--- config.mk ---
export PLATFORM = asap7
export DESIGN_NAME = dmem_arbiter_flat
export DESIGN_NICKNAME = d
export VERILOG_FILES = /design/src/rtl/dmem_pkg.sv /design/src/rtl/dmem_arbiter_if.sv /design/src/rtl/dmem_arbiter_rr_arb2.sv /design/src/rtl/dmem.sv /design/src/flat_wrapper.sv
export SDC_FILE = /design/constraint.sdc
export NUM_CORES = 1
export LEC_CHECK = 0
export BUFFER_PORTS_ARGS = -buffer_cell BUFx2_ASAP7_75t_R
export CAP_MARGIN = 20
export CORE_UTILIZATION = 47
export CORNER = BC
export CTS_BUF_LIST = BUFx8_ASAP7_75t_R
export DETAILED_ROUTE_END_ITERATION = 16
export GPL_ROUTABILITY_DRIVEN = 0
export MAX_ROUTING_LAYER = M5
export PLACE_DENSITY = 0.81
export SLEW_MARGIN = 20
export SYNTH_ARGS = -nofsm -noshare
export SYNTH_HDL_FRONTEND = slang
export SYNTH_SLANG_ARGS = --single-unit
--- constraint.sdc ---
# times in ps, capacitances in fF
create_clock -name clk -period 175 [get_ports clk]
set_input_delay 17.5 -clock clk [delete_from_list [all_inputs] [get_ports clk]]
set_output_delay 17.5 -clock clk [all_outputs]
set_load 2 [all_outputs]
--- src/rtl/dmem_pkg.sv ---
// dmem_pkg -- shared definitions for the data-memory arbiter.
//   ADDR_W / DATA_W / DEPTH : default address width, data width and
//                             implemented word count (addr >= DEPTH is
//                             out of range).
//   PORT_CPU / PORT_DBG     : requester indices (load/store unit, debug).
//   state_t                 : arbiter FSM encoding.
package dmem_pkg;

    localparam int ADDR_W = 8;
    localparam int DATA_W = 16;
    localparam int DEPTH  = 64;

    localparam int PORT_CPU = 0;
    localparam int PORT_DBG = 1;

    typedef enum logic [1:0] {
        IDLE   = 2'd0,
        ACCESS = 2'd1,
        RESP   = 2'd2
    } state_t;

endpackage

--- src/rtl/dmem_arbiter_if.sv ---
// dmem_arbiter_if -- bundle of every non-clock signal around the arbiter.
//   Requester side (x = 0 CPU, 1 debug):
//     reqx, wex, addrx, wdatax   requester -> arbiter
//     gntx, donex, errx, rdatax  arbiter -> requester
//   Memory side:
//     mem_we, mem_re, mem_addr, mem_wdata   arbiter -> memory
//     mem_rdata                             memory -> arbiter (comb read)
//   Modports: master = requesters + memory (environment), slave = arbiter.
interface dmem_arbiter_if #(
    parameter int ADDR_W = dmem_pkg::ADDR_W,
    parameter int DATA_W = dmem_pkg::DATA_W
);
    logic              req0,   req1;
    logic              we0,    we1;
    logic [ADDR_W-1:0] addr0,  addr1;
    logic [DATA_W-1:0] wdata0, wdata1;

    logic              gnt0,   gnt1;
    logic              done0,  done1;
    logic              err0,   err1;
    logic [DATA_W-1:0] rdata0, rdata1;

    logic              mem_we;
    logic              mem_re;
    logic [ADDR_W-1:0] mem_addr;
    logic [DATA_W-1:0] mem_wdata;
    logic [DATA_W-1:0] mem_rdata;

    modport master (
        output req0, req1, we0, we1, addr0, addr1, wdata0, wdata1,
        input  gnt0, gnt1, done0, done1, err0, err1, rdata0, rdata1,
        input  mem_we, mem_re, mem_addr, mem_wdata,
        output mem_rdata
    );

    modport slave (
        input  req0, req1, we0, we1, addr0, addr1, wdata0, wdata1,
        output gnt0, gnt1, done0, done1, err0, err1, rdata0, rdata1,
        output mem_we, mem_re, mem_addr, mem_wdata,
        input  mem_rdata
    );

endinterface

--- src/rtl/dmem_arbiter_rr_arb2.sv ---
// rr_arb2 -- two-input round-robin picker, purely combinational.
//   req  in  2  request vector, bit i = port i
//   last in  1  port that won the most recent contended arbitration
//   gnt  out 2  one-hot winner, all-zero when nobody requests
// The pointer register lives in the parent so it can decide when to move it.
module rr_arb2
(
    input  logic [1:0] req,
    input  logic       last,
    output logic [1:0] gnt
);
    import dmem_pkg::*;

    always_comb begin
        gnt = 2'b00;
        unique case (req)
            2'b01:   gnt[PORT_CPU] = 1'b1;
            2'b10:   gnt[PORT_DBG] = 1'b1;
            // Contention: hand it to whoever did not win last time.
            2'b11:   gnt = last ? 2'b01 : 2'b10;
            default: gnt = 2'b00;
        endcase
    end

endmodule

--- src/rtl/dmem.sv ---
// dmem_arbiter -- shares a single-port data memory between the CPU
// load/store unit (port 0) and the debug/program-loader port (port 1).
//   clk    in  rising-edge clock
//   reset  in  synchronous, active-high
//   bus    slave modport of dmem_arbiter_if (requesters + memory)
// One access in flight: IDLE -> ACCESS -> RESP -> IDLE, so at most one
// access every three cycles. gnt pulses in ACCESS, done/err/rdata in RESP.
// ADDR_W / DATA_W must match the connected interface instance.
module dmem_arbiter #(
    parameter int ADDR_W = dmem_pkg::ADDR_W,
    parameter int DATA_W = dmem_pkg::DATA_W,
    parameter int DEPTH  = dmem_pkg::DEPTH
)(
    input  logic         clk,
    input  logic         reset,
    dmem_arbiter_if.slave bus
);
    import dmem_pkg::*;

    // One extra bit so DEPTH == 2**ADDR_W still compares correctly.
    localparam logic [ADDR_W:0] LIMIT = (ADDR_W+1)'(DEPTH);

    state_t            state;
    logic              lastGnt;     // winner of last contended arbitration
    logic [1:0]        reqVec;
    logic [1:0]        pick;

    // Winner's request, muxed before it is latched.
    logic              selWe;
    logic [ADDR_W-1:0] selAddr;
    logic [DATA_W-1:0] selWdata;
    logic              selOk;

    // Access in flight.
    logic              curPort;
    logic              curWe;
    logic              curOk;

    // Registered outputs.
    logic [1:0]        gntQ;
    logic [1:0]        doneQ;
    logic [1:0]        errQ;
    logic [DATA_W-1:0] rdata0Q;
    logic [DATA_W-1:0] rdata1Q;
    logic              memWeQ;
    logic              memReQ;
    logic [ADDR_W-1:0] memAddrQ;
    logic [DATA_W-1:0] memWdataQ;
    logic [DATA_W-1:0] capData;

    assign reqVec = {bus.req1, bus.req0};

    rr_arb2 uArb (
        .req  (reqVec),
        .last (lastGnt),
        .gnt  (pick)
    );

    always_comb begin
        selWe    = bus.we0;
        selAddr  = bus.addr0;
        selWdata = bus.wdata0;
        if (pick[PORT_DBG]) begin
            selWe    = bus.we1;
            selAddr  = bus.addr1;
            selWdata = bus.wdata1;
        end
        // Full-width compare: an address at or past DEPTH never aliases.
        selOk = {1'b0, selAddr} < LIMIT;
    end

    // Read data seen at the end of ACCESS; writes and errors return 0.
    assign capData = (curOk && !curWe) ? bus.mem_rdata : '0;

    always_ff @(posedge clk) begin
        if (reset) begin
            state     <= IDLE;
            lastGnt   <= 1'b1;          // port 0 wins the first tie
            curPort   <= 1'b0;
            curWe     <= 1'b0;
            curOk     <= 1'b0;
            gntQ      <= '0;
            doneQ     <= '0;
            errQ      <= '0;
            rdata0Q   <= '0;
            rdata1Q   <= '0;
            memWeQ    <= 1'b0;
            memReQ    <= 1'b0;
            memAddrQ  <= '0;
            memWdataQ <= '0;
        end else begin
            unique case (state)
                IDLE: begin
                    if (pick != 2'b00) begin
                        state     <= ACCESS;
                        curPort   <= pick[PORT_DBG];
                        curWe     <= selWe;
                        curOk     <= selOk;
                        gntQ      <= pick;
                        // Out-of-range accesses never touch the memory.
                        memWeQ    <= selOk &  selWe;
                        memReQ    <= selOk & ~selWe;
                        memAddrQ  <= selOk ? selAddr  : '0;
                        memWdataQ <= selOk ? selWdata : '0;
                        // The pointer only moves on contention, so a lone
                        // requester does not steal the loser's next turn.
                        if (&reqVec) lastGnt <= pick[PORT_DBG];
                    end
                end
                ACCESS: begin
                    state     <= RESP;
                    gntQ      <= '0;
                    memWeQ    <= 1'b0;
                    memReQ    <= 1'b0;
                    memAddrQ  <= '0;
                    memWdataQ <= '0;
                    doneQ     <= curPort ? 2'b10 : 2'b01;
                    errQ      <= curOk ? 2'b00 : (curPort ? 2'b10 : 2'b01);
                    if (curPort) rdata1Q <= capData;
                    else         rdata0Q <= capData;
                end
                RESP: begin
                    state <= IDLE;
                    doneQ <= '0;
                    errQ  <= '0;
                end
                default: state <= IDLE;
            endcase
        end
    end

    assign bus.gnt0   = gntQ[PORT_CPU];
    assign bus.gnt1   = gntQ[PORT_DBG];
    assign bus.done0  = doneQ[PORT_CPU];
    assign bus.done1  = doneQ[PORT_DBG];
    assign bus.err0   = errQ[PORT_CPU];
    assign bus.err1   = errQ[PORT_DBG];
    assign bus.rdata0 = rdata0Q;
    assign bus.rdata1 = rdata1Q;

    // Reset arriving during ACCESS must stop the write that would commit at
    // the same edge, so the strobes are killed combinationally by reset.
    assign bus.mem_we    = memWeQ & ~reset;
    assign bus.mem_re    = memReQ & ~reset;
    assign bus.mem_addr  = memAddrQ;
    assign bus.mem_wdata = memWdataQ;

endmodule
--- src/flat_wrapper.sv ---
// flat-port wrapper written by rule: the top's interface ports become plain ports
module dmem_arbiter_flat import dmem_pkg::*;
#(
    parameter int ADDR_W = dmem_pkg::ADDR_W,
    parameter int DATA_W = dmem_pkg::DATA_W,
    parameter int DEPTH  = dmem_pkg::DEPTH
)
  (clk, reset, bus_req0, bus_req1, bus_we0, bus_we1, bus_addr0, bus_addr1, bus_wdata0, bus_wdata1, bus_gnt0, bus_gnt1, bus_done0, bus_done1, bus_err0, bus_err1, bus_rdata0, bus_rdata1, bus_mem_we, bus_mem_re, bus_mem_addr, bus_mem_wdata, bus_mem_rdata);
  dmem_arbiter_if #(.ADDR_W(ADDR_W), .DATA_W(DATA_W)) bus_i ();
  input  logic clk;
  input  logic reset;
  input wire logic [$bits(bus_i.req0)-1:0] bus_req0;
  input wire logic [$bits(bus_i.req1)-1:0] bus_req1;
  input wire logic [$bits(bus_i.we0)-1:0] bus_we0;
  input wire logic [$bits(bus_i.we1)-1:0] bus_we1;
  input wire logic [$bits(bus_i.addr0)-1:0] bus_addr0;
  input wire logic [$bits(bus_i.addr1)-1:0] bus_addr1;
  input wire logic [$bits(bus_i.wdata0)-1:0] bus_wdata0;
  input wire logic [$bits(bus_i.wdata1)-1:0] bus_wdata1;
  output wire logic [$bits(bus_i.gnt0)-1:0] bus_gnt0;
  output wire logic [$bits(bus_i.gnt1)-1:0] bus_gnt1;
  output wire logic [$bits(bus_i.done0)-1:0] bus_done0;
  output wire logic [$bits(bus_i.done1)-1:0] bus_done1;
  output wire logic [$bits(bus_i.err0)-1:0] bus_err0;
  output wire logic [$bits(bus_i.err1)-1:0] bus_err1;
  output wire logic [$bits(bus_i.rdata0)-1:0] bus_rdata0;
  output wire logic [$bits(bus_i.rdata1)-1:0] bus_rdata1;
  output wire logic [$bits(bus_i.mem_we)-1:0] bus_mem_we;
  output wire logic [$bits(bus_i.mem_re)-1:0] bus_mem_re;
  output wire logic [$bits(bus_i.mem_addr)-1:0] bus_mem_addr;
  output wire logic [$bits(bus_i.mem_wdata)-1:0] bus_mem_wdata;
  input wire logic [$bits(bus_i.mem_rdata)-1:0] bus_mem_rdata;
  assign bus_i.req0 = bus_req0;
  assign bus_i.req1 = bus_req1;
  assign bus_i.we0 = bus_we0;
  assign bus_i.we1 = bus_we1;
  assign bus_i.addr0 = bus_addr0;
  assign bus_i.addr1 = bus_addr1;
  assign bus_i.wdata0 = bus_wdata0;
  assign bus_i.wdata1 = bus_wdata1;
  assign bus_gnt0 = bus_i.gnt0;
  assign bus_gnt1 = bus_i.gnt1;
  assign bus_done0 = bus_i.done0;
  assign bus_done1 = bus_i.done1;
  assign bus_err0 = bus_i.err0;
  assign bus_err1 = bus_i.err1;
  assign bus_rdata0 = bus_i.rdata0;
  assign bus_rdata1 = bus_i.rdata1;
  assign bus_mem_we = bus_i.mem_we;
  assign bus_mem_re = bus_i.mem_re;
  assign bus_mem_addr = bus_i.mem_addr;
  assign bus_mem_wdata = bus_i.mem_wdata;
  assign bus_i.mem_rdata = bus_mem_rdata;
  dmem_arbiter #(.ADDR_W(ADDR_W), .DATA_W(DATA_W), .DEPTH(DEPTH)) u_core (.clk(clk), .reset(reset), .bus(bus_i));
endmodule
--- asap7_excerpts/config.mk ---
# Excerpt of asap7/config.mk
# A value set with ?= is a default, which the design's own settings replace.
export DONT_USE_CELLS          = *x1p*_ASAP7* *xp*_ASAP7*
export DONT_USE_CELLS          += SDF* ICG*
export PLACE_DENSITY ?= 0.60
export MIN_ROUTING_LAYER       ?= M2
export MIN_CLK_ROUTING_LAYER   ?= M4
export MAX_ROUTING_LAYER       ?= M7
--- asap7_excerpts/tech.lef ---
# Excerpt of asap7/lef/asap7_tech_1x_201209.lef
LAYER M1
  TYPE ROUTING ;
  DIRECTION VERTICAL ;
  PITCH 0.036 ;
  WIDTH 0.018 ;
END M1
LAYER M2
  TYPE ROUTING ;
  DIRECTION HORIZONTAL ;
  WIDTH 0.018 ;
  PITCH 0.045 0.036 ;
END M2
LAYER M3
  TYPE ROUTING ;
  DIRECTION VERTICAL ;
  PITCH 0.036 ;
  WIDTH 0.018 ;
END M3
LAYER M4
  TYPE ROUTING ;
  DIRECTION HORIZONTAL ;
  PITCH 0.048 ;
  WIDTH 0.024 ;
END M4
LAYER M5
  TYPE ROUTING ;
  DIRECTION VERTICAL ;
  PITCH 0.048 ;
  WIDTH 0.024 ;
END M5
LAYER M6
  TYPE ROUTING ;
  DIRECTION HORIZONTAL ;
  PITCH 0.064 ;
  WIDTH 0.032 ;
END M6
LAYER M7
  TYPE ROUTING ;
  DIRECTION VERTICAL ;
  PITCH 0.064 ;
  WIDTH 0.032 ;
  TYPE ROUTING ;
  DIRECTION VERTICAL ;
END M7
# Excerpt of asap7/lef/asap7sc7p5t_28_R_1x_220121a.lef
SITE asap7sc7p5t
  CLASS CORE ;
  SIZE 0.054 BY 0.270 ;
END asap7sc7p5t
--- asap7_excerpts/setRC.tcl ---
# Excerpt of asap7/setRC.tcl
# Resistance in kohm and capacitance in fF, per um of wire. Final timing uses extracted values instead.
set_layer_rc -layer M2 -resistance 4.62311E-02 -capacitance 1.84542E-01
set_layer_rc -layer M3 -resistance 3.63251E-02 -capacitance 1.53955E-01
set_layer_rc -layer M4 -resistance 2.03083E-02 -capacitance 1.89434E-01
set_layer_rc -layer M5 -resistance 1.93005E-02 -capacitance 1.71593E-01
set_layer_rc -layer M6 -resistance 1.18619E-02 -capacitance 1.76146E-01
set_layer_rc -layer M7 -resistance 1.25311E-02 -capacitance 1.47030E-01
set_wire_rc -signal -resistance 3.23151E-02 -capacitance 1.73323E-01
set_wire_rc -clock -resistance 5.13971E-02 -capacitance 1.44549E-01
--- asap7_excerpts/cells.lib ---
/* An excerpt, not the whole library; the values are those that the flow read. Cells: for some kinds
   of gate, the type with the most instances after synthesis (run 1). Some cells of the worst setup
   path after synthesis (run 1) are included. Delay tables are given for some arcs of that path, cut
   to the rows and columns near its slews and loads. Where several tables fit an arc's edges, the
   slowest sets its delay; tables that set no delay on this path are left out. Units and nominal
   conditions, the same in each file, are given once. Other cells, attributes and tables are
   omitted. */
/* asap7/lib/NLDM/asap7sc7p5t_INVBUF_RVT_FF_nldm_220122.lib.gz */
library (asap7sc7p5t_INVBUF_RVT_FF_nldm_211120) {
  delay_model : table_lookup;
  capacitive_load_unit (1,ff);
  leakage_power_unit : "1pW";
  time_unit : "1ps";
  voltage_unit : "1V";
  input_threshold_pct_fall : 50;
  input_threshold_pct_rise : 50;
  nom_temperature : 0;
  nom_voltage : 0.77;
  output_threshold_pct_fall : 50;
  output_threshold_pct_rise : 50;
  slew_lower_threshold_pct_fall : 10;
  slew_lower_threshold_pct_rise : 10;
  slew_upper_threshold_pct_fall : 90;
  slew_upper_threshold_pct_rise : 90;
  operating_conditions (PVT_0P77V_0C) {
    process : 1;
    temperature : 0;
    voltage : 0.77;
  }
  lu_table_template (delay_template_7x7_x1) {
    variable_1 : input_net_transition;
    variable_2 : total_output_net_capacitance;
  }
  cell (BUFx2_ASAP7_75t_R) {
    area : 0.0729;
    pin (Y) {
      direction : output;
      function : "A";
      timing () {
        related_pin : "A";
        timing_sense : positive_unate;
        timing_type : combinational;
        cell_fall (delay_template_7x7_x1) {
          index_1 ("5, 10, 20");
          index_2 ("5.76, 11.52");
          values ( \
            "19.421, 26.363", \
            "21.0313, 27.9712", \
            "24.1683, 31.066" \
          );
        }
      }
    }
    pin (A) {
      direction : input;
      capacitance : 0.577042;
      rise_capacitance : 0.577042;
      fall_capacitance : 0.576706;
    }
  }
  cell (BUFx3_ASAP7_75t_R) {
    area : 0.08748;
    pin (Y) {
      direction : output;
      function : "A";
      timing () {
        related_pin : "A";
        timing_sense : positive_unate;
        timing_type : combinational;
        cell_rise (delay_template_7x7_x1) {
          index_1 ("10, 20");
          index_2 ("5.76, 11.52");
          values ( \
            "17.6644, 22.9715", \
            "20.3944, 25.6585" \
          );
        }
      }
    }
    pin (A) {
      direction : input;
      capacitance : 0.693513;
      rise_capacitance : 0.693366;
      fall_capacitance : 0.693513;
    }
  }
  cell (INVx1_ASAP7_75t_R) {
    area : 0.04374;
    leakage_power () {
      value : 32.6162;
    }
    pin (Y) {
      direction : output;
      function : "!A";
      timing () {
        related_pin : "A";
        timing_sense : negative_unate;
        timing_type : combinational;
        cell_fall (delay_template_7x7_x1) {
          index_1 ("10, 20");
          index_2 ("0.72, 1.44, 2.88");
          values ( \
            "5.91043, 7.93671, 11.3697", \
            "7.4414, 10.1602, 14.3589" \
          );
        }
      }
    }
    pin (A) {
      direction : input;
      capacitance : 0.683716;
      rise_capacitance : 0.683678;
      fall_capacitance : 0.683716;
    }
  }
}
/* asap7/lib/NLDM/asap7sc7p5t_OA_RVT_FF_nldm_211120.lib.gz */
library (asap7sc7p5t_OA_RVT_FF_nldm_211120) {
  lu_table_template (delay_template_7x7_x1) {
    variable_1 : input_net_transition;
    variable_2 : total_output_net_capacitance;
  }
  cell (OA211x2_ASAP7_75t_R) {
    area : 0.11664;
    leakage_power () {
      value : 109.87;
    }
    pin (Y) {
      direction : output;
      function : "(A1 * B * C) + (A2 * B * C)";
      timing () {
        related_pin : "B";
        timing_sense : positive_unate;
        timing_type : combinational;
        when : "(A1 * !A2 * C)";
        cell_rise (delay_template_7x7_x1) {
          index_1 ("10, 20");
          index_2 ("1.44, 2.88");
          values ( \
            "21.0047, 23.8775", \
            "23.1398, 26.0131" \
          );
        }
      }
    }
    pin (A1) {
      direction : input;
      capacitance : 0.541166;
      rise_capacitance : 0.536639;
      fall_capacitance : 0.541166;
    }
    pin (A2) {
      direction : input;
      capacitance : 0.570419;
      rise_capacitance : 0.570067;
      fall_capacitance : 0.570419;
    }
    pin (B) {
      direction : input;
      capacitance : 0.437017;
      rise_capacitance : 0.437017;
      fall_capacitance : 0.430291;
    }
    pin (C) {
      direction : input;
      capacitance : 0.447261;
      rise_capacitance : 0.447261;
      fall_capacitance : 0.439142;
    }
  }
}
/* asap7/lib/NLDM/asap7sc7p5t_SIMPLE_RVT_FF_nldm_211120.lib.gz */
library (asap7sc7p5t_SIMPLE_RVT_FF_nldm_250407) {
  lu_table_template (delay_template_7x7) {
    variable_1 : input_net_transition;
    variable_2 : total_output_net_capacitance;
  }
  cell (NAND2x1_ASAP7_75t_R) {
    area : 0.08748;
    pin (Y) {
      direction : output;
      function : "(!A) + (!B)";
      timing () {
        related_pin : "B";
        timing_sense : negative_unate;
        timing_type : combinational;
        cell_rise (delay_template_7x7) {
          index_1 ("10, 20, 40");
          index_2 ("0.72, 1.44, 2.88");
          values ( \
            "7.80387, 9.91639, 13.8902", \
            "10.0462, 12.84, 17.2648", \
            "13.3297, 16.99, 22.7989" \
          );
        }
      }
    }
    pin (A) {
      direction : input;
      capacitance : 1.07898;
      rise_capacitance : 1.07898;
      fall_capacitance : 1.04531;
    }
    pin (B) {
      direction : input;
      capacitance : 1.08055;
      rise_capacitance : 1.07894;
      fall_capacitance : 1.08055;
    }
  }
  cell (OR3x1_ASAP7_75t_R) {
    area : 0.08748;
    pin (Y) {
      direction : output;
      function : "(A) + (B) + (C)";
      timing () {
        related_pin : "A";
        timing_sense : positive_unate;
        timing_type : combinational;
        cell_fall (delay_template_7x7) {
          index_1 ("10, 20");
          index_2 ("0.72, 1.44");
          values ( \
            "19.2306, 21.7854", \
            "22.079, 24.6317" \
          );
        }
      }
    }
    pin (A) {
      direction : input;
      capacitance : 0.653695;
      rise_capacitance : 0.653695;
      fall_capacitance : 0.652467;
    }
    pin (B) {
      direction : input;
      capacitance : 0.613187;
      rise_capacitance : 0.60146;
      fall_capacitance : 0.613187;
    }
    pin (C) {
      direction : input;
      capacitance : 0.646268;
      rise_capacitance : 0.633163;
      fall_capacitance : 0.646268;
    }
  }
}
/* asap7/lib/NLDM/asap7sc7p5t_SEQ_RVT_FF_nldm_220123.lib */
library (asap7sc7p5t_SEQ_RVT_FF_nldm_220123) {
  lu_table_template (delay_template_7x7) {
    variable_1 : input_net_transition;
    variable_2 : total_output_net_capacitance;
  }
  cell (DFFHQNx1_ASAP7_75t_R) {
    area : 0.2916;
    leakage_power () {
      value : 150.698;
    }
    pin (QN) {
      direction : output;
      function : "IQN";
      timing () {
        related_pin : "CLK";
        timing_sense : non_unate;
        timing_type : rising_edge;
        cell_rise (delay_template_7x7) {
          index_1 ("5, 10, 20");
          index_2 ("0.72, 1.44");
          values ( \
            "33.7549, 37.0862", \
            "35.3278, 38.6193", \
            "37.8917, 41.225" \
          );
        }
      }
    }
    pin (CLK) {
      direction : input;
      capacitance : 0.52201;
      rise_capacitance : 0.517449;
      fall_capacitance : 0.52201;
    }
    pin (D) {
      direction : input;
      capacitance : 0.62135;
      rise_capacitance : 0.62135;
      fall_capacitance : 0.619256;
    }
    ff (IQN,IQNN) {
      clocked_on : "CLK";
      next_state : "!D";
    }
  }
}
## Word level (Yosys, flattened, before mapping)

Cells that the tools add are included.

- Register bits: 70
- Output and inout port bits: 64
- Logic and storage cells: 64

- Bitwise gates (word level): 7
- Reductions and logical operators: 11
- Equality and inequality tests: 6
- Magnitude comparators: 1
- Mux-type cells: 25

Operator list:

| kind | count |
|---|---|
| $mux W16 | 4 |
| $pmux W16 S2 | 1 |
| $mux W8 | 3 |
| $pmux W2 S2 | 4 |
| $pmux W8 S2 | 1 |
| $mux W2 | 5 |
| $lt A8 B7 Y1 const B | 1 |
| $pmux W1 S2 | 4 |
| $reduce_and A2 Y1 | 4 |
| $eq A2 B2 Y1 const B | 3 |
| $reduce_bool A2 Y1 | 3 |
| $and A1 B1 Y1 | 4 |
| $eq A2 B1 Y1 const B | 2 |
| $reduce_and A4 Y1 | 1 |
| $mux W1 | 3 |
| $not A1 Y1 | 3 |
| $logic_not A2 Y1 | 1 |
| $ne A2 B1 Y1 const B | 1 |
| $logic_and A1 B1 Y1 | 1 |
| $logic_not A1 Y1 | 1 |

## Longest topological paths before layout

Gate-level depths: netlist (run 1).

- Depth in word-level cells: 7
- Depth in mapped cells: 7

## Cells and area by module

A second synthesis (run 1) with hierarchy kept.

- Cell total of the unflattened synthesis: 361
- Area, all modules: 46.452 um^2

Modules (own cells, without submodules):

| module | area each (um^2) | cells an instance | instances |
|---|---|---|---|
| dmem_arbiter | 46.175 | 358 | 1 |
| rr_arb2 | 0.277 | 3 | 1 |

## Least setup slack after synthesis (run 1)

Ideal clock, no wire load.

- Path type: register -> register
- Start: reg u_core.state[1]
- End: reg u_core.rdata0Q[4] (netlist: u_core.bus.rdata0[4])
- Period minus slack after synthesis: 175.2 ps
- Stages on the path, launching flop included: 8
- Slack: -0.2 ps
- Setup time: 15.2 ps
- Arrival time: 160.0 ps
- Cells stage by stage: DFFHQNx1 -> BUFx3 -> INVx1 -> OR3x1 -> BUFx2 -> BUFx2 -> NAND2x1 -> OA211x2

- Word-level cells in the longest chain between the ends: 2

RTL lines:

| element | line | source |
|---|---|---|
| from (decl) | dmem.sv:23 | `state_t state;` |
| from (signal assigned) | dmem.sv:77 | `state <= IDLE;` |
| from (signal assigned) | dmem.sv:95 | `state <= ACCESS;` |
| from (signal assigned) | dmem.sv:111 | `state <= RESP;` |
| $eq A2 B1 Y1 | dmem.sv:92 | `unique case (state)` |
| $reduce_and A2 Y1 (no line) | n/a |  |
| to (signal assigned) | dmem.sv:120 | `else rdata0Q <= capData;` |
| to (decl) | dmem.sv:43 | `logic [DATA_W-1:0] rdata0Q;` |

Every way passes these cells.
A chain may end at the register's enable or synchronous reset.

## Worst setup path in the final report (run 1)

- Start: reg u_core.lastGnt
- End: reg u_core.memAddrQ[2] (netlist: u_core.bus.mem_addr[2])

- Word-level cells in the longest chain between the ends: 7
- Elaborated cells between the ends (all ways): 11

RTL lines:

| element | line | source |
|---|---|---|
| from (decl) | dmem.sv:24 | `logic lastGnt;` |
| from (signal assigned) | dmem.sv:107 | `if (&reqVec) lastGnt <= pick[PORT_DBG];` |
| $mux W2 * | dmem_arbiter_rr_arb2.sv:20 | `2'b11: gnt = last ? 2'b01 : 2'b10;` |
| $pmux W1 S2 | dmem_arbiter_rr_arb2.sv:16 | `unique case (req)` |
| $mux W8 | dmem.sv:63 | `if (pick[PORT_DBG]) begin` |
| $lt A8 B7 Y1 | dmem.sv:69 | `selOk = {1'b0, selAddr} < LIMIT;` |
| $mux W8 | dmem.sv:103 | `memAddrQ <= selOk ? selAddr : '0;` |
| $mux W8 | dmem.sv:94 | `if (pick != 2'b00) begin` |
| $pmux W8 S2 | dmem.sv:92 |  |
| to (signal assigned) | dmem.sv:103 |  |
| to (decl) | dmem.sv:47 | `logic [ADDR_W-1:0] memAddrQ;` |

Every way passes the cells marked *; elsewhere a longest branch is shown, timed or not. The select of a mux whose other input is x is not followed.

## The excerpt's cells in the synthesized netlist (run 1)

Instances and area:

| cell type | count | total area (um^2) |
|---|---|---|
| INVx1 | 69 | 3.018 |
| DFFHQNx1 | 68 | 19.829 |
| OA211x2 | 58 | 6.765 |
| NAND2x1 | 36 | 3.149 |
| BUFx2 | 31 | 2.260 |
| BUFx3 | 3 | 0.262 |
| OR3x1 | 2 | 0.175 |
| other types (20) | 98 | 10.031 |
| all cells | 365 | 45.490 |

## Slew, load and delay along the worst setup path after synthesis (run 1)

Ideal clock, no wire load.

- Path type: register -> register
- Clock arrival at the launching flip-flop: 0.0 ps

Arc by arc:

| cell type | arc | transitions | input slew (ps) | fanout | load (fF) | cell delay (ps) | arrival at the output (ps) |
|---|---|---|---|---|---|---|---|
| DFFHQNx1 | CLK to QN | rise to rise | 0.0 | 1 | 0.69 | 32.1 | 32.1 |
| BUFx3 | A to Y | rise to rise | 12.4 | 7 | 5.86 | 18.4 | 50.5 |
| INVx1 | A to Y | rise to fall | 14.9 | 3 | 1.72 | 9.8 | 60.2 |
| OR3x1 | A to Y | fall to fall | 12.1 | 1 | 0.58 | 19.3 | 79.6 |
| BUFx2 | A to Y | fall to fall | 8.3 | 7 | 6.05 | 20.8 | 100.4 |
| BUFx2 | A to Y | fall to fall | 18.0 | 10 | 10.81 | 29.6 | 130.0 |
| NAND2x1 | B to Y | fall to rise | 29.5 | 1 | 0.44 | 10.3 | 140.3 |
| OA211x2 | B to Y | rise to rise | 11.2 | 1 | 0.62 | 19.6 | 160.0 |

- Arrival time: 160.0 ps
- Data required time: 159.8 ps
- Slack: -0.2 ps

==> results.cfg, run 1 <==
[critical_path]
slowest_stage = DFFHQNx1
cp.required_ps = 212
crit_chain = INVx1, AO221x1, OA211x2, AO32x1
path_buf_inv = 1
reg2reg_setup_slack_ps = 12
critPathTopFamily = compound AO/OA/AOI/OAI gates
critPathLaunchType = flop
crit_type = flop to flop
max_stage_delay_ps = 46
crit_fanout = 22
arrival_ps = 201
endpoint_kind = flop

[layout]
seq_area_um2 = 19.83
syn_to_final_growth_pct = 28.52
multi_input_area_um2 = 19.86
final_nets = 560
nFillCells = 507
drive_gt1_share_pct = 47.47
antennaDiodeCount = 0

[yosys]
synthTopCellsByArea = DFFHQNx1 (44%), OA211x2 (15%), NAND2x1 (6.9%)
syn_inst = 365
ys_ff_latch = 68
synth_ff_type = DFFHQNx1
avgSynthCellArea_um2 = 0.1246
synth.top_cell.area_share_pct = 43.59
async_flop_share_pct = 0
yosys_warnings = 1
yosys.area.top_type = DFFHQNx1
netlist_top_cells_count = INVx1 (69), DFFHQNx1 (68), OA211x2 (58)
synth.most_common_cell = INVx1
ys_seq_area_share_pct = 43.59
synth_area_um2 = 45.49
synth.distinct_cells = 27

[clock_network]
cts.sinks = 68
clk_pin_slew_ps = 13
cts_tree = done
cts_buffers = 9
root_buffer = BUFx8
clockBufferDepth = 2
htree_num_levels = 3
clock_latency_ps = 40

[global_route]
grt_pass1_vias = 3656
grt_remaining_overflow = 0
grt_pass1_wl_um = 1661
grt_max_degree = 63
track_usage_pct = 11.90

[routing]
wl_m3_um = 454
drt_iter0_markers = 94
wl_m2_um = 363
dr.pass1.iters = 4
drc_errors = 0
antenna_left = 0
wirelength_um = 1019
dr_wl_m4_um = 155
routed_via_density = 6.674
dr_total_vias = 3784
wire_per_inst_um = 1.797

[pwr]
p_leak_nw = 36.82
powerDensity_nw_per_um2 = 25330
ir_drop_uv = 7551

[timing]
post-route-min-period_ps = 163.2
post-route-period-util_pct = 93.28
hold_viol = 0
setup_viol = 0
finalSetupTns_ps = 0
rsz0062_at_grt = false
holdWs_ps = 2.617
max_freq_mhz = 6126
max_slew.worst_pin.slew_ps = 126.9
report.final.slew_viol_count = 0
finalClockSkew_ps = 2.334
slew_headroom_pct = 60.35

[floorplanning]
initial_core_util_pct = 47.88
core_um2 = 95.00
io-pin-count = 134
num_rows = 36
die_area_um2 = 140.1
fp.dieH_um = 11.84
dieWidth_um = 11.84

[flow_run]
drv_cap = 0

[place]
io_buffers = 131
dp_hpwl_um = 763.4

[status]
status = finished, final reports clean

[worst_hold_path]
worstHoldPathType = input port to flop
[what timing repair did]
action,CTS,global route
hold buffers,1,0
hold endpoints to repair,3,0
resized for setup,0,0
setup buffers,0,0
[power by group]
| group | leakage (nW) | internal, mW | switching [mW] |
|---|---|---|---|
| sequential | 11.1 | 0.641 | 0.0204 |
| clock | 1.87 | 0.294 | 0.221 |
| combinational | 23.9 | 0.156 | 0.148 |
| total | 36.8 | 1.09 | 0.390 |
[state kept, by name, indices dropped and copies added (netlist names)]
name	cells
u_core.bus.mem_addr	6
u_core.state	2
u_core.gntQ	2
u_core.curOk	1
u_core.bus.rdata0	16
u_core.curPort	1
u_core.bus.rdata1	16
u_core.curWe	1
u_core.lastGnt	1
u_core.errQ	2
u_core.memReQ	1
u_core.doneQ	2
u_core.memWeQ	1
u_core.bus.mem_wdata	16
[worst min-delay path, stage by stage]
cell,delay (ps)
BUFx2,10
AO21x1,13
AO32x1,13
[kinds of logic after synthesis]
family                 after synthesis  share of synthesized area, %
AO/OA/AOI/OAI                      120                         29.33
other                                1                       0.09615
flip-flops                          68                         43.59
XOR/XNOR                             2                        0.7051
buffers and inverters              105                         12.66
AND/OR/NAND/NOR                     69                         13.62
[worst paths after layout]
kind                                              from                 endpoint  cells past startpoint
worst max-delay path                    u_core.lastGnt   u_core.bus.mem_addr[2]                      4
worst min-delay path                     bus_wdata0[1]  u_core.bus.mem_wdata[1]                      3
worst max register to register          u_core.lastGnt   u_core.bus.mem_addr[2]                      4
worst min register to register  u_core.bus.mem_addr[4]   u_core.bus.mem_addr[4]                      2
[per-stage QoR]
| stage | power (mW) | utilization [%] | cell area, µm² | cells | worst slack (ps) |
|---|---|---|---|---|---|
| after floorplan | 0.8943 | - | 45.56 | 366 | 5.007 |
| after global placement | 0.9794 | 59.10 | 56.15 | 550 | 11.05 |
| after detailed placement | 0.9829 | 59.10 | 56.15 | 550 | 7.285 |
| after CTS | 1.486 | 61.54 | 58.47 | 567 | 12.39 |
| after global routing | 1.520 | 61.54 | 58.47 | 567 | 6.734 |
| final | 1.481 | 61.54 | 58.47 | 567 | 11.77 |
[layout by cell type, fill, tap and decap left out, types with 2 or more instances in the layout]
master,n
BUFx8,11
TIELOx1,2
DFFHQNx1,68
AND3x1,18
OA211x2,58
AO32x1,26
INVx3,2
OAI22x1,2
AND2x2,4
OR3x1,2
BUFx6f,4
BUFx3,12
AO21x1,25
OA21x2,4
BUFx2,132
NOR2x1,6
INVx2,2
NAND2x1,36
INVx1,70
[final cells by class]
| class | count | area share [%] |
|---|---|---|
| inverters | 70 | 5.287 |
| repair buffers | 148 | 19.25 |
| well taps | 72 | 3.591 |
| clock inverters | 5 | 0.5486 |
| clock buffers | 11 | 3.292 |
| tie cells | 2 | 0.1496 |
| flip-flops and latches | 68 | 33.92 |
| multi-input cells | 191 | 33.97 |
[per-layer routing]
layer	global-route usage, %	up-vias	part of all wire (%)
M6	-	0	0
M1	-	1497	-
M5	3.524	0	4.5
M3	16.85	282	45
M7	-	-	0
M4	5.612	61	15
M2	19.14	1944	36
(Power assumes the default switching activity.)
==> run 2, diff against run 1 <==
Settings changed: CORE_UTILIZATION 47 to 52, PLACE_DENSITY 0.81 to 0.85.
Clock period 175 ps to 182 ps, I/O delays scaled along.
==> results.cfg, run 2 (same netlist as run 1, synthesis figures left out) <==
[timing]
post-route-period-util_pct = 91.28
max_freq_mhz = 6019
slew_headroom_pct = 71.45
setup_viol = 0
layout_setup_ws_ps = 15.86
holdWs_ps = 4.075
hold_viol = 0
report.final.slew_viol_count = 0
max_slew.worst_pin.slew_ps = 91.36
finalSetupTns_ps = 0
finalClockSkew_ps = 2.077
rsz0062_at_grt = false
post-route-min-period_ps = 166.1

[floorplanning]
num_rows = 34
fp.dieH_um = 11.35
dieWidth_um = 11.35
initial_core_util_pct = 53.35
io-pin-count = 134
die_area_um2 = 128.9
core_um2 = 85.26

[critical_path]
crit_chain = AND2x4, AND3x2, OA211x2, AO32x1
crit_fanout = 22
endpoint_kind = flop
slowest_stage = DFFHQNx1
cp-startpoint = u_core.state[1]
cp.required_ps = 212
reg2reg_setup_slack_ps = 16
reg2reg_from = u_core.state[1]
arrival_ps = 196
r2r_cells = 4
worst_r2r_endpoint = u_core.bus.mem_wdata[13]
critPathLaunchType = flop
cp-endpoint = u_core.bus.mem_wdata[13]
max_stage_delay_ps = 47
crit_type = flop to flop

[clock_network]
htree_num_levels = 3
cts_buffers = 9
clk_pin_slew_ps = 11
cts_tree = done
cts.sinks = 68
clock_latency_ps = 40
clockBufferDepth = 2
cts_setup_buffers = 0
root_buffer = BUFx8

[flow_run]
drv_cap = 0

[pwr]
ir_drop_uv = 6583
p_leak_nw = 36.33
powerDensity_nw_per_um2 = 23860

[worst_hold_path]
worstHoldPathType = input port to flop

[place]
dp_hpwl_um = 732.4
place_ws_ps = 12.38
io_buffers = 131

[global_route]
track_usage_pct = 12.45
grt_max_degree = 63
grt_remaining_overflow = 0
grt_pass1_wl_um = 1579
grt_pass1_vias = 3606

[layout]
final_common_cell = BUFx2
antennaDiodeCount = 0
nFillCells = 486
final_nets = 557
final_cell_mix = BUFx2 (132), INVx1 (72), DFFHQNx1 (68)
seq_area_um2 = 19.83
drive_gt1_share_pct = 46.64
multi_input_area_um2 = 19.86
post-route-util_pct = 67.85
syn_to_final_growth_pct = 27.18

[routing]
routed_via_density = 6.526
antenna_left = 0
wirelength_um = 985
wire_per_inst_um = 1.762
drt_iter0_markers = 124
dr.pass1.iters = 4
drc_errors = 0
dr_total_vias = 3648

[status]
status = finished, final reports clean
run 2: changes by cell type in the layout (fill, tap and decap cells not counted):
cell and change:
INVx1 +2, INVx4 -1, INVx2 -1, BUFx8 -1
BUFx3 -3
run 2: report_power, final:
group | total [mW] | leakage, nW | internal, mW | switching (mW)
registers | 0.636 | 11.1 | 0.617 | 0.0191
logic | 0.288 | 23.6 | 0.148 | 0.141
clock network | 0.456 | 1.65 | 0.256 | 0.201
run 2: cell type report:
| class | instances | area share (%) |
|---|---|---|
| timing repair buffer | 145 | 19.00 |
| tap | 68 | 3.427 |
| multi-input combinational | 191 | 34.32 |
| clock inverter | 5 | 0.4536 |
| inverter | 70 | 5.343 |
| clock buffer | 10 | 3.024 |
| sequential | 68 | 34.27 |
| tie | 2 | 0.1512 |
run 2: timing repair:
action,in CTS,in global routing
hold endpoints to repair,3,0
hold buffers,1,0
resized for setup,0,0
run 2: critical path: cells and delay by family (launching register included):
| family | cells | cell delay (ps) |
|---|---|---|
| AO/OA/AOI/OAI | 2 | 67 |
| flip-flops | 1 | 47 |
| AND/OR/NAND/NOR | 2 | 40 |
run 2: how the worst min path moves through the flow:
stage / from / end / slack, ps / cells after the start
4_1_cts: bus_wdata0[5] / u_core.bus.mem_wdata[5] / 3 / 3
3_3_place_gp: reset / u_core.doneQ[1] / 38 / 2
5_1_grt: bus_wdata0[5] / u_core.bus.mem_wdata[5] / 3 / 3
3_5_place_dp: reset / u_core.doneQ[0] / 38 / 2
6_report: bus_wdata0[5] / u_core.bus.mem_wdata[5] / 4 / 3
2_1_floorplan: bus_we0 / u_core.memReQ / 31 / 2
run 2: through the flow:
| step | instances | power [mW] | area, µm² |
|---|---|---|---|
| detailed placement | 543 | 0.9409 | 55.77 |
| CTS | 559 | 1.385 | 57.85 |
| finish | 559 | 1.380 | 57.85 |
| global route | 559 | 1.414 | 57.85 |
| floorplan | 366 | 0.8595 | 45.53 |
| global placement | 543 | 0.9379 | 55.77 |
run 2: layer usage:
| layer | GRT usage (%) | routed length, µm | vias to the layer above |
|---|---|---|---|
| M1 | - | - | 1490 |
| M2 | 20.13 | 348 | 1804 |
| M3 | 16.73 | 413 | 289 |
| M4 | 6.388 | 171 | 65 |
| M5 | 4.305 | 52 | 0 |
| M6 | - | 0 | 0 |
| M7 | - | 0 | - |
==> run 3, diff against run 2 <==
Settings changed: ABC_AREA set to 1, CORE_UTILIZATION 52 to 53, PLACE_DENSITY 0.85 to 0.84.
==> results.cfg, run 3 <==
[yosys]
synthTopCellsByArea = DFFHQNx1 (39%), NAND2x1 (19%), AOI21x1 (13%)
synth_area_um2 = 51.13
syn_inst = 434
ys_seq_area_share_pct = 38.78
ys_ff_latch = 68
synth.top_cell.area_share_pct = 38.78
yosys_warnings = 1
async_flop_share_pct = 0
synth.distinct_cells = 18
avgSynthCellArea_um2 = 0.1178
yosys.area.top_type = DFFHQNx1
synth.most_common_cell = NAND2x1
synth_ff_type = DFFHQNx1
netlist_top_cells_count = NAND2x1 (110), INVx1 (70), DFFHQNx1 (68)

[critical_path]
cp-startpoint = u_core.state[1]
critPathTopFamily = buffers and inverters
arrival_ps = 200
cp.required_ps = 211
worst_r2r_endpoint = u_core.bus.rdata0[3]
crit_fanout = 14
slowest_stage = DFFHQNx1
crit_type = flop to flop
critPathLaunchType = flop
r2r_cells = 6
crit_chain = INVx1, NOR2x1, NAND2x1, INVx1, AO21x1, AOI21x1
reg2reg_from = u_core.state[1]
max_stage_delay_ps = 42
cp_common_cell = INVx1
path_buf_inv = 2
reg2reg_setup_slack_ps = 11
endpoint_kind = flop

[routing]
drt_iter0_markers = 65
wirelength_um = 1023
antenna_left = 0
routed_via_density = 5.986
wire_per_inst_um = 1.581
dr_total_vias = 3873
drc_errors = 0
dr.pass1.iters = 3

[global_route]
grt_max_degree = 40
grt_remaining_overflow = 0
grt_pass1_vias = 3939
track_usage_pct = 12.08
grt_pass1_wl_um = 1689

[floorplanning]
fp.dieH_um = 11.82
num_rows = 36
io-pin-count = 134
dieWidth_um = 11.82
die_area_um2 = 139.8
core_um2 = 95.00
initial_core_util_pct = 53.82

[clock_network]
cts_setup_buffers = 0
cts.sinks = 68
htree_num_levels = 3
cts_tree = done
clock_latency_ps = 39
cts_buffers = 9
clk_pin_slew_ps = 11
clockBufferDepth = 2
root_buffer = BUFx8

[timing]
max_freq_mhz = 5864
rsz0062_at_grt = false
hold_viol = 0
finalSetupTns_ps = 0
max_slew.worst_pin.slew_ps = 79.84
post-route-period-util_pct = 93.70
post-route-min-period_ps = 170.5
slew_headroom_pct = 75.05
report.final.slew_viol_count = 0
setup_viol = 0
finalClockSkew_ps = 1.851

[worst_hold_path]
worstHoldStart = bus_req1
min_path_cells = 3
worstHoldPathType = input port to flop
hold_end = u_core.lastGnt

[place]
dp_hpwl_um = 803.7
place_inst = 628
io_buffers = 131

[pwr]
powerDensity_nw_per_um2 = 21890
ir_drop_uv = 7042
p_leak_nw = 40.53

[status]
status = finished, final reports clean

[layout]
seq_area_um2 = 19.83
final_common_cell = BUFx2
antennaDiodeCount = 0
final_nets = 640
layoutNonFillerInstCount = 647
syn_to_final_growth_pct = 26.38
final_cell_mix = BUFx2 (134), NAND2x1 (110), INVx1 (73)
multi_input_area_um2 = 25.86
nFillCells = 521
drive_gt1_share_pct = 38.78

[flow_run]
drv_cap = 0
[run 3: through the flow]
stage / instance area (µm²) / power (mW) / util [%] / hold WS [ps] / worst slack (ps)
floorplan: 51.18 / 0.8882 / - / 23.99 / 5.321
global route: 64.62 / 1.454 / 68.02 / 2.268 / 3.355
finish: 64.62 / 1.415 / 68.02 / 2.479 / 11.46
global placement: 62.39 / 0.9736 / 65.67 / 36.59 / 15.51
detailed placement: 62.39 / 0.9772 / 65.67 / 36.60 / 11.39
CTS: 64.62 / 1.418 / 68.02 / 1.580 / 11.54
[run 3: repair_timing]
action,in CTS,in global routing
hold endpoints to repair,3,0
resized for setup,0,0
hold buffers,3,0
[run 3: cell type report]
class                      count  share of cell area, %
sequential                    68                  30.69
tap                           72                  3.249
clock buffer                   9                  2.437
inverter                      73                  5.009
tie                            2                 0.1354
multi-input combinational    265                  40.03
timing repair buffer         151                  17.78
clock inverter                 7                 0.6769
[run 3: tightest hold or removal path: stages]
cell and delay (ps):
BUFx2 14, NAND2x1 6, AO21x1 14
[run 3: logic make-up (layout without fill, tap and decap cells)]
group,after synthesis,count (layout),synth area share [%]
simple gates,141,141,24.12
xor+xnor,1,1,0.3137
buf+inv,100,240,10.55
flops,68,68,38.78
other cells,1,2,0.08554
compound gates,123,123,26.15
[run 3: power by group]
group / switching (mW) / leakage, nW / internal, mW / total [mW]
Sequential: 0.0156 / 11.1 / 0.612 / 0.628
Combinational: 0.188 / 27.8 / 0.144 / 0.332
Clock: 0.216 / 1.63 / 0.238 / 0.454
Total: 0.420 / 40.5 / 0.994 / 1.41
[run 3: per-layer routing]
layer  wire, µm  part of all wire (%)  track usage [%]  vias to the layer above
M1            -                     -                -                     1617
M2          379                    37            19.68                     1944
M3          454                    44            17.62                      253
M4          131                    13            4.420                       59
M5           59                   5.8            3.976                        0
M6            0                     0                -                        0
M7            0                     0                -                        -
[run 3: worst max-delay path by stage]
stage	end	cells after the start
floorplan	u_core.bus.rdata1[11]	6
global placement	u_core.bus.rdata0[3]	6
detailed placement	u_core.bus.rdata0[3]	6
CTS	u_core.bus.rdata0[3]	6
global route	u_core.bus.rdata0[3]	6
finish	u_core.bus.rdata0[3]	6
